==> src/rtl/cms_pix28_cmd_sequencer.sv <==
// cms_pix28_cmd_sequencer: issues CLEAR/CFG0/CFG1/EXEC command words, then polls firmware status.
// Define CMS_PIX28_SEQ_RESET_EN to prefix every run with an RST_FW word.
module cms_pix28_cmd_sequencer #(
    parameter int unsigned TIMEOUT_CYCLES  = 1048576,
    parameter int unsigned CLR_WAIT_CYCLES = 64
) (
    input  logic        fw_axi_clk,
    input  logic        fw_rst,
    input  logic        start,
    input  logic [3:0]  firmware_id,
    input  logic [3:0]  test_sel,
    input  logic [23:0] cfg_static_0,
    input  logic [23:0] cfg_static_1,
    input  logic [23:0] exec_cfg,
    output logic [31:0] cmd_wdata,
    output logic        cmd_wvalid,
    input  logic        cmd_wready,
    input  logic [31:0] fw_status,
    output logic        busy,
    output logic        done,
    output logic [1:0]  result
);
    typedef enum logic [3:0] {
        IDLE, SEL_ERR,
`ifdef CMS_PIX28_SEQ_RESET_EN
        RST_FW,
`endif
        CLEAR, WAIT_CLR, CFG0, CFG1, EXEC, POLL, FIN
    } state_t;
`ifdef CMS_PIX28_SEQ_RESET_EN
    localparam state_t FIRST = RST_FW;
`else
    localparam state_t FIRST = CLEAR;
`endif
    localparam logic [1:0] RES_OK = 2'd0, RES_ERR = 2'd1, RES_TO = 2'd2, RES_SEL = 2'd3;

    state_t      state, state_n;
    logic [1:0]  res_n;
    logic [3:0]  fid, sel, op, st_done;
    logic [23:0] c0, c1, ex, body;
    logic [31:0] cnt;
    logic        st_err, hs, sel_ok;

    function automatic logic onehot(input logic [3:0] x);
        return (x != 4'h0) && ((x & (x - 4'h1)) == 4'h0);
    endfunction

    assign hs     = cmd_wvalid && cmd_wready;
    assign sel_ok = onehot(test_sel) && onehot(firmware_id);
    assign busy   = state != IDLE;
    assign done   = state == FIN;

    always_comb begin
        state_n = state;
        res_n   = result;
        case (state)
            IDLE:     state_n = start ? (sel_ok ? FIRST : SEL_ERR) : IDLE;
            SEL_ERR: begin
                state_n = FIN;
                res_n   = RES_SEL;
            end
`ifdef CMS_PIX28_SEQ_RESET_EN
            RST_FW:   state_n = hs ? CLEAR : RST_FW;
`endif
            CLEAR:    state_n = hs ? WAIT_CLR : CLEAR;
            WAIT_CLR: begin
                if (!st_err && st_done == 4'h0) state_n = CFG0;
                else if (cnt >= CLR_WAIT_CYCLES) begin
                    state_n = FIN;
                    res_n   = RES_TO;
                end
            end
            CFG0:     state_n = hs ? CFG1 : CFG0;
            CFG1:     state_n = hs ? EXEC : CFG1;
            EXEC:     state_n = hs ? POLL : EXEC;
            POLL: begin
                // error outranks done when both appear in the same sample
                if (st_err || |(st_done & sel) || cnt >= TIMEOUT_CYCLES - 1) begin
                    state_n = FIN;
                    res_n   = st_err ? RES_ERR : |(st_done & sel) ? RES_OK : RES_TO;
                end
            end
            default:  state_n = IDLE;
        endcase
    end

    always_comb begin
        cmd_wvalid = 1'b1;
        op         = 4'h0;
        body       = 24'h0;
        case (state)
`ifdef CMS_PIX28_SEQ_RESET_EN
            RST_FW: op = 4'h1;
`endif
            CLEAR:  op = 4'hE;
            CFG0: begin
                op   = 4'h2;
                body = c0;
            end
            CFG1: begin
                op   = 4'h4;
                body = c1;
            end
            EXEC: begin
                op   = 4'hF;
                body = ex;
            end
            default: cmd_wvalid = 1'b0;
        endcase
    end

    assign cmd_wdata = cmd_wvalid ? {fid, op, body} : 32'h0;

    always_ff @(posedge fw_axi_clk) begin
        if (fw_rst) begin
            state   <= IDLE;
            result  <= RES_OK;
            cnt     <= 32'h0;
            st_err  <= 1'b0;
            st_done <= 4'h0;
            fid     <= 4'h0;
            sel     <= 4'h0;
            c0      <= 24'h0;
            c1      <= 24'h0;
            ex      <= 24'h0;
        end else begin
            state   <= state_n;
            result  <= res_n;
            st_err  <= fw_status[31];
            st_done <= fw_status[17:14];
            cnt     <= (state_n != state) ? 32'h0 : (&cnt ? cnt : cnt + 32'd1);
            if (state == IDLE && start) begin
                fid <= firmware_id;
                sel <= test_sel;
                c0  <= cfg_static_0;
                c1  <= cfg_static_1;
                ex  <= exec_cfg;
            end
        end
    end
endmodule
==> config.mk <==
export PLATFORM = asap7
export DESIGN_NAME = cms_pix28_cmd_sequencer
export DESIGN_NICKNAME = d
export VERILOG_FILES = /design/src/rtl/cms_pix28_cmd_sequencer.sv
export SDC_FILE = /design/constraint.sdc
export NUM_CORES = 1
export LEC_CHECK = 0
export BUFFER_PORTS_ARGS = -buffer_cell BUFx4_ASAP7_75t_R
export CORE_ASPECT_RATIO = 2
export CORE_MARGIN = 0.75
export CORE_UTILIZATION = 39
export CORNER = TC
export DETAILED_ROUTE_END_ITERATION = 8
export SLEW_MARGIN = 0
export SYNTH_ARGS = -nofsm -noshare
export SYNTH_HDL_FRONTEND = slang
export SYNTH_SLANG_ARGS = --single-unit
==> constraint.sdc <==
# times in ps, capacitances in fF
create_clock -name fw_axi_clk -period 320 [get_ports fw_axi_clk]
set_input_delay 32 -clock fw_axi_clk [delete_from_list [all_inputs] [get_ports fw_axi_clk]]
set_output_delay 32 -clock fw_axi_clk [all_outputs]
set_load 3 [all_outputs]
==> results.cfg, run 1 <==
[setup_path]
startpoint_type = flop
r2r-start = state[0]
critPathLaunch = state[0]
reg2reg_depth = 13
crit_type = flop to output port
worstSetupEndpoint = cmd_wdata[0]
critPathRequiredTime_ps = 288
crit_path_end_kind = output port
critPathMaxFanout = 12
cp.arrival_ps = 333
rrSetupSlack_ps = -40
r2r-end = cnt[30]

[global_routing]
grt_max_degree = 73
gr-total-overflow = 0
grt_usage = 0.0963
grt_pass1_wl_um = 3140
grt_pass1_vias = 6637

[min_path]
hold_class = input pin to flop

[status]
status = finished, violations left
failed_checks = setup timing

[yosys]
synth_flop_cell = DFFHQNx1
synth.most_common_cell = DFFHQNx1
synth_area_per_cell_um2 = 0.140
synth.top_cells.by_area = DFFHQNx1, OA211x2, NAND2x1
syn-num-nets = 691
seq_area_frac_synth = 0.444
syn_inst = 575
async_flop_share = 0
synth_seq_cells = 123
synth_area_leader_cell = DFFHQNx1
ys_top_cells_by_count = DFFHQNx1, NAND2x1, OA211x2
yosysTopAreaCellShare = 0.444
synth_area_um2 = 80.7
synth_cell_types = 35
synth-warning-count = 1

[routing]
via_per_inst = 6.41
routedWlPerCell_um = 1.94
wl_um = 2060
drtIter0Drc = 128
drc_errors = 0
via_count = 6796
postRouteAntennaNets = 0
drtPass1Iterations = 4

[timing]
setup_viol = 64
timing.fmax_ghz = 2.74
relSlewSlack = 0.626
skew_ps = 5.28
rsz0062_at_grt = yes
tightest_slew_ps = 120
fin_crit_sh = 1.14
fin_crit_ps = 365
post-route-worst-setup-slack_ps = -45.3
slew_violations = 0
setup-tns-final_ps = -2200
finalHoldWorstSlack_ps = 4.45
hold_viol = 0

[die]
coreArea_um2 = 206
die-area_um2 = 255
start_util = 0.393
row_count = 75
die_w_um = 11.7
die_h_um = 21.8
io_pins = 153

[pwr]
power.density_mw_per_mm2 = 10400
vdd_ir_drop_max_v = 0.00409
power_mw = 1.27
p_leak_nw = 133

[run]
drv_cap = 0

[place]
numPortBuffers = 125
place_ws_ps = -16.5
gp_routability_congestion = 0.558
hpwl_um = 1340

[clock_network]
h-tree-depth = 4
cts_tree = done
path_clk_slew_ps = 15
root_buffer = BUFx4
numClockSinks = 123
clk_latency_ps = 84
numCtsBuffers = 17
clock_path_buffers = 2

[layout]
drive_above_1_share = 0.637
fill_cells = 1006
final_nets = 1014
seqCellArea_um2 = 35.9
area_growth_pct = 51.2
multi_input_area_um2 = 40.4
antenna_cells = 0
[through the flow]
step,cells,cell area [um2],utilization
6_report,1061,122,0.594
2_1_floorplan,575,81.1,-
3_5_place_dp,879,101,0.493
4_1_cts,1023,118,0.572
5_1_grt,1061,122,0.594
3_3_place_gp,879,101,0.493
[worst min-delay path by stage]
stage | start | end | slack, ps | cells past startpoint
after floorplan | fw_rst | state[3] | 29 | 1
after global placement | fw_rst | state[3] | 57 | 2
after detailed placement | fw_rst | state[3] | 58 | 2
after CTS | cfg_static_0[18] | c0[18] | 0.3 | 3
after global routing | cfg_static_1[1] | c1[1] | 0.002 | 3
final | exec_cfg[5] | ex[5] | 4 | 3
[placed cells by master (no fill, tap or decap), types with 2 or more instances in the layout]
cell type / count
AND2x2: 17
AND3x1: 17
AND4x1: 14
AO21x1: 3
AO22x1: 2
BUFx10: 22
BUFx12f: 2
BUFx2: 120
BUFx24: 2
BUFx3: 78
BUFx4: 96
BUFx4f: 9
BUFx6f: 42
DFFHQNx1: 123
INVx1: 16
INVx2: 27
INVx3: 4
INVx5: 2
NAND2x1: 93
NAND2x2: 8
NOR2x1: 14
OA211x2: 86
OA21x2: 9
OA222x2: 25
OAI21x1: 14
OR2x2: 7
OR3x1: 11
OR3x2: 5
OR4x1: 12
OR4x2: 2
OR5x1: 2
XNOR2x2: 4
XOR2x1: 5
XOR2x2: 5
[critical path, cell delays in order, from the launching register on]
cell      delay [ps]
DFFHQNx1          59
BUFx3             25
BUFx6f            17
NAND2x2            8
OR3x2             46
BUFx6f            30
OA222x2           35
INVx2             10
BUFx6f            17
[per-layer routing]
layer / vias to the layer above / track usage / routed length, um
M4: 93 / 0.0306 / 141
M7: - / 0 / 0
M5: 0 / 0.0265 / 75
M1: 2703 / - / -
M3: 349 / 0.225 / 1180
M2: 3651 / 0.180 / 661
M6: 0 / 0 / 0
[cells by family (layout without fill, tap and decap cells)]
family / after synthesis / after routing / share of synthesized area
simple gates: 210 / 210 / 0.237
compound gates: 143 / 143 / 0.226
flops: 123 / 123 / 0.444
buf+inv: 85 / 421 / 0.0634
xor+xnor: 14 / 14 / 0.0287
[registers in the layout, summed over array words and instances, names as in the netlist]
signal,cells
st_err,1
sel,4
fid,4
ex,24
c0,24
state,4
c1,24
cnt,32
result,2
st_done,4
[timing repair]
| item | 4_1_cts | 5_1_grt |
|---|---|---|
| endpoints found under the setup margin | 64 | 68 |
| gates resized for setup | 83 | 53 |
| pin swaps | 7 | 19 |
| hold endpoints to repair | 87 | 26 |
| setup buffers | 14 | 10 |
| hold buffers | 93 | 26 |
| gates cloned | 5 | 5 |
[report_power, final]
| part | switching (mW) | leakage, nW | total, mW | internal, mW |
|---|---|---|---|---|
| Combinational | 0.0771 | 96.5 | 0.192 | 0.115 |
| Clock | 0.194 | 8.65 | 0.553 | 0.359 |
| Sequential | 0.0230 | 27.6 | 0.523 | 0.500 |
| Total | 0.294 | 133 | 1.27 | 0.975 |
[final cells by class]
cell class / count / share of cell area
timing repair buffer: 345 / 0.271
inverter: 44 / 0.0192
clock inverter: 5 / 0.00346
sequential: 123 / 0.294
tap: 150 / 0.0358
multi-input combinational: 367 / 0.331
clock buffer: 27 / 0.0449
Note: power is estimated with default switching activity, not from simulation.
==> run 2, diff against run 1 <==
==> constraint.sdc (replaced) <==
# times in ps, capacitances in fF
create_clock -name fw_axi_clk -period 300 [get_ports fw_axi_clk]
set_input_delay 30 -clock fw_axi_clk [delete_from_list [all_inputs] [get_ports fw_axi_clk]]
set_output_delay 30 -clock fw_axi_clk [all_outputs]
set_load 3 [all_outputs]
==> run 2 against run 1 <==
The flow still finishes with violations (setup timing). First-iteration DRC count decreased by 4.7%. Core utilization is 3.4 points higher. Sequential power rose by 6.7%. Routed wire length is 4.7% higher. Hold slack gained 1.7 ps. Critical path depth did not move. Critical endpoint is now cmd_wdata[18]. Largest cell class unchanged. Largest power group unchanged.
==> results.cfg, run 2 (synthesis results as in run 1) <==
[timing]
fin_crit_ps = 365
fin_crit_sh = 1.22
finalHoldWorstSlack_ps = 6.14
skew_ps = 7.05
timing.fmax_ghz = 2.74
tightest_slew_ps = 79.9
hold_viol = 0
rsz0062_at_grt = yes
relSlewSlack = 0.750
post-route-worst-setup-slack_ps = -65.1
setup_viol = 66
slew_violations = 0

[routing]
via_count = 7030
wl_um = 2160
postRouteAntennaNets = 0
drc_errors = 0
via_per_inst = 6.18
drtIter0Drc = 122
drtPass1Iterations = 4
routedWlPerCell_um = 1.90

[run]
drv_cap = 0

[pwr]
power.density_mw_per_mm2 = 10700
vdd_ir_drop_max_v = 0.00707
p_leak_nw = 144

[die]
die_w_um = 11.7
die_h_um = 21.8
row_count = 75
coreArea_um2 = 206
die-area_um2 = 255
start_util = 0.393
io_pins = 153

[layout]
antenna_cells = 0
drive_above_1_share = 0.666
area_growth_pct = 59.8
final_common_cell = BUFx2
layout_common_cells = BUFx2, DFFHQNx1, BUFx3, NAND2x1, BUFx4
stdcell_area_um2 = 129
regMostFlops = cnt
multi_input_area_um2 = 41.0
fill_cells = 1028
fin_util = 0.628
largest_reg_flops = 32
final_nets = 1091
seqCellArea_um2 = 35.9

[clock_network]
path_clk_slew_ps = 15
numCtsBuffers = 17
root_buffer = BUFx4
clk_latency_ps = 85
h-tree-depth = 4
clock_path_buffers = 2
numClockSinks = 123
cts_tree = done

[setup_path]
critPathRequiredTime_ps = 270
crit_path_end_kind = output port
startpoint_type = flop
cp.arrival_ps = 335
rrSetupSlack_ps = -52
critPathMaxFanout = 5
crit_type = flop to output port

[place]
place_area_um2 = 104
numPortBuffers = 125
gp_routability_congestion = 0.588
hpwl_um = 1450

[status]
failed_checks = setup timing
status = finished, violations left

[global_routing]
grt_usage = 0.106
gr-total-overflow = 0
grt_pass1_wl_um = 3410
grt_max_degree = 67
grt_pass1_vias = 7321

[min_path]
hold_class = input pin to flop
==> run 2: cell type report <==
type / count / area share
clock buffer: 22 / 0.0394
clock inverter: 9 / 0.00644
multi-input combinational: 367 / 0.318
inverter: 44 / 0.0186
timing repair buffer: 422 / 0.306
sequential: 123 / 0.278
tap: 150 / 0.0339
==> run 2: worst max-delay path, cell delays in order, from the launching register on <==
cell      delay, ps
DFFHQNx1         59
BUFx6f           23
BUFx12f          17
NAND2x2           9
OR3x2            49
BUFx6f           28
OA222x2          34
INVx2            10
BUFx6f           17
==> run 2: worst paths after layout <==
path                       from            end  cells after the start
setup reg to reg       state[3]         cnt[6]                     10
setup / recovery       state[3]  cmd_wdata[18]                      8
hold / removal    fw_status[16]     st_done[2]                      4
hold reg to reg       result[0]      result[0]                      2
==> run 2: timing repair <==
action                                  CTS  global route
pin swaps                                51            22
hold buffers                            160            13
endpoints found under the setup margin   67           102
gates cloned                              7             0
resized for setup                       123            30
setup buffers                            22             7
endpoints found under the hold margin    87            13
==> run 2: per-layer routing <==
layer  part of all wire  GRT usage  vias up  wire length, um
M7                    0          0        -                0
M6                    0          0        0                0
M5                0.037     0.0377        0               80
M4                0.061     0.0342       86              132
M3                 0.59      0.255      331             1270
M2                 0.31      0.181     3756              669
M1                    -          -     2857                -
==> run 2: stage by stage <==
step           total power, mW  setup WS (ps)  std cells  setup TNS, ps
2_1_floorplan            0.685          -45.2        575           -822
4_1_cts                   1.37          -69.5       1119          -2919
3_5_place_dp             0.740          -49.5        900          -1029
3_3_place_gp             0.738          -46.7        900           -936
6_report                  1.38          -65.1       1137          -3206
5_1_grt                   1.41          -78.1       1137          -3960
==> run 2: where the power goes <==
group / switching [mW] / leakage (nW) / internal [mW]
sequential: 0.0252 / 27.6 / 0.533
combinational: 0.0883 / 107 / 0.133
clock: 0.221 / 8.79 / 0.376
total: 0.334 / 144 / 1.04
==> run 3, diff against run 2 <==
--- a/config.mk
+++ b/config.mk
@@ -6,11 +6,14 @@
 export NUM_CORES = 1
 export LEC_CHECK = 0
 export BUFFER_PORTS_ARGS = -buffer_cell BUFx4_ASAP7_75t_R
+export CELL_PAD_IN_SITES_DETAIL_PLACEMENT = 0
+export CELL_PAD_IN_SITES_GLOBAL_PLACEMENT = 2
 export CORE_ASPECT_RATIO = 2
 export CORE_MARGIN = 0.75
-export CORE_UTILIZATION = 39
+export CORE_UTILIZATION = 32
 export CORNER = TC
 export DETAILED_ROUTE_END_ITERATION = 8
+export PLACE_DENSITY_LB_ADDON = 0.1
 export SLEW_MARGIN = 0
 export SYNTH_ARGS = -nofsm -noshare
 export SYNTH_HDL_FRONTEND = slang
==> run 3 against run 2 <==
Cell count decreased by 4.4%. Routed wire length increased by 1.9%. Highest routed layer unchanged. The flow still finishes with violations (setup timing). Sequential share of layout area increased by 0.25 points.
==> results.cfg, run 3 (synthesis results as in run 1) <==
[global_routing]
gr-total-overflow = 0
grt_usage = 0.0899
grt_pass1_vias = 6913
grt_pass1_wl_um = 3400
grt_max_degree = 55

[layout]
drive_above_1_share = 0.639
stdcell_area_um2 = 128
final_cells = 1087
largest_reg_flops = 32
regMostFlops = cnt
area_growth_pct = 58.4
layout_common_cells = DFFHQNx1, BUFx3, NAND2x1, BUFx2, BUFx4
fill_cells = 1286
final_common_cell = DFFHQNx1
antenna_cells = 0
final_nets = 1026

[routing]
postRouteAntennaNets = 0
via_count = 6671
drc_errors = 0
drtPass1Iterations = 4
via_per_inst = 6.14
drtIter0Drc = 116
routedWlPerCell_um = 2.02
wl_um = 2200

[clock_network]
h-tree-depth = 4
clk_latency_ps = 78
clock_path_buffers = 2
root_buffer = BUFx8
numCtsBuffers = 17
path_clk_slew_ps = 12
numClockSinks = 123
cts_tree = done

[pwr]
vdd_ir_drop_max_v = 0.00713
power.density_mw_per_mm2 = 12700
p_leak_nw = 146

[die]
die_w_um = 12.7
start_util = 0.326
coreArea_um2 = 247
die_h_um = 24.0
io_pins = 153
row_count = 82
die-area_um2 = 305

[setup_path]
crit_family = buffers and inverters
crit_type = flop to output port
r2r-start = cnt[10]
worstSetupEndpoint = cmd_wdata[4]
critPathRequiredTime_ps = 270
reg2reg_depth = 10
critical_path_depth = 7
rrSetupSlack_ps = -47
crit_path_end_kind = output port
path_cells = INVx2 > BUFx3 > OR3x2 > BUFx6f > OA222x2 > INVx2 > BUFx6f
r2r-end = cnt[14]
startpoint_type = flop
crit_path_top_delay_cell = DFFHQNx2
cp_slowest_stage_delay_ps = 64
cp.arrival_ps = 320
path_buf_inv = 5
critPathLaunch = state[1]
critPathMaxFanout = 5

[place]
numPortBuffers = 125
gp_routability_congestion = 0.546
place_area_um2 = 104
place_ws_ps = -44.8
dp_cells = 915
hpwl_um = 1530

[min_path]
hp-start = fw_rst
hold_class = input pin to flop

[status]
failed_checks = setup timing
status = finished, violations left

[timing]
post-route-worst-setup-slack_ps = -50.1
relSlewSlack = 0.645
fin_crit_ps = 350
setup_viol = 66
hold_viol = 0
timing.fmax_ghz = 2.86
setup-tns-final_ps = -2416
tightest_slew_ps = 114
fin_crit_sh = 1.17
rsz0062_at_grt = yes
slew_violations = 0
skew_ps = 6.47

[run]
drv_cap = 0
## run 3: timing repair
action,4_1_cts,5_1_grt
resized for setup,141,17
hold buffers,92,0
cloned,8,1
pin swaps,50,19
endpoints found under the hold margin,87,0
setup buffers,37,6
endpoints found under the setup margin,67,131
## run 3: cell type report
class	instances	area (um2)	area share
Clock inverter	3	0.219	0.00171
Inverter	44	2.36	0.0185
Multi-Input combinational cell	367	40.8	0.319
Tap cell	164	4.78	0.0374
Sequential cell	123	35.9	0.281
Clock buffer	29	8.63	0.0675
Timing Repair Buffer	357	35.2	0.275
## run 3: power by group
group	internal, mW	total [mW]	switching, mW
Sequential	0.535	0.560	0.0241
Combinational	0.128	0.212	0.0838
Clock	0.617	0.858	0.241
## run 3: stage by stage
step	total power [mW]	hold slack, ps	utilization
6_report	1.63	4.51	0.517
5_1_grt	1.67	2.70	0.517
4_1_cts	1.64	1.52	0.512
3_5_place_dp	0.741	57.3	0.421
3_3_place_gp	0.740	56.6	0.421
2_1_floorplan	0.685	27.4	-
## run 3: worst min path at each step
stage                end  slack (ps)  cells past startpoint
2_1_floorplan   state[3]          27                      1
3_3_place_gp    state[3]          57                      2
3_5_place_dp    state[3]          57                      2
4_1_cts        result[1]           2                      4
5_1_grt        result[1]           3                      4
6_report       result[1]           5                      4
## run 3: layer usage
| metal | global-route usage | up-vias | wire, um |
|---|---|---|---|
| M7 | 0 | - | 0 |
| M3 | 0.210 | 274 | 1260 |
| M6 | 0 | 0 | 0 |
| M4 | 0.0247 | 70 | 101 |
| M5 | 0.0331 | 0 | 83 |
| M2 | 0.163 | 3600 | 750 |
| M1 | - | 2727 | - |
## run 3: tightest hold or removal path, stage by stage
cell	delay [ps]
BUFx2	13
BUFx4	25
AO221x1	19
INVx1	7
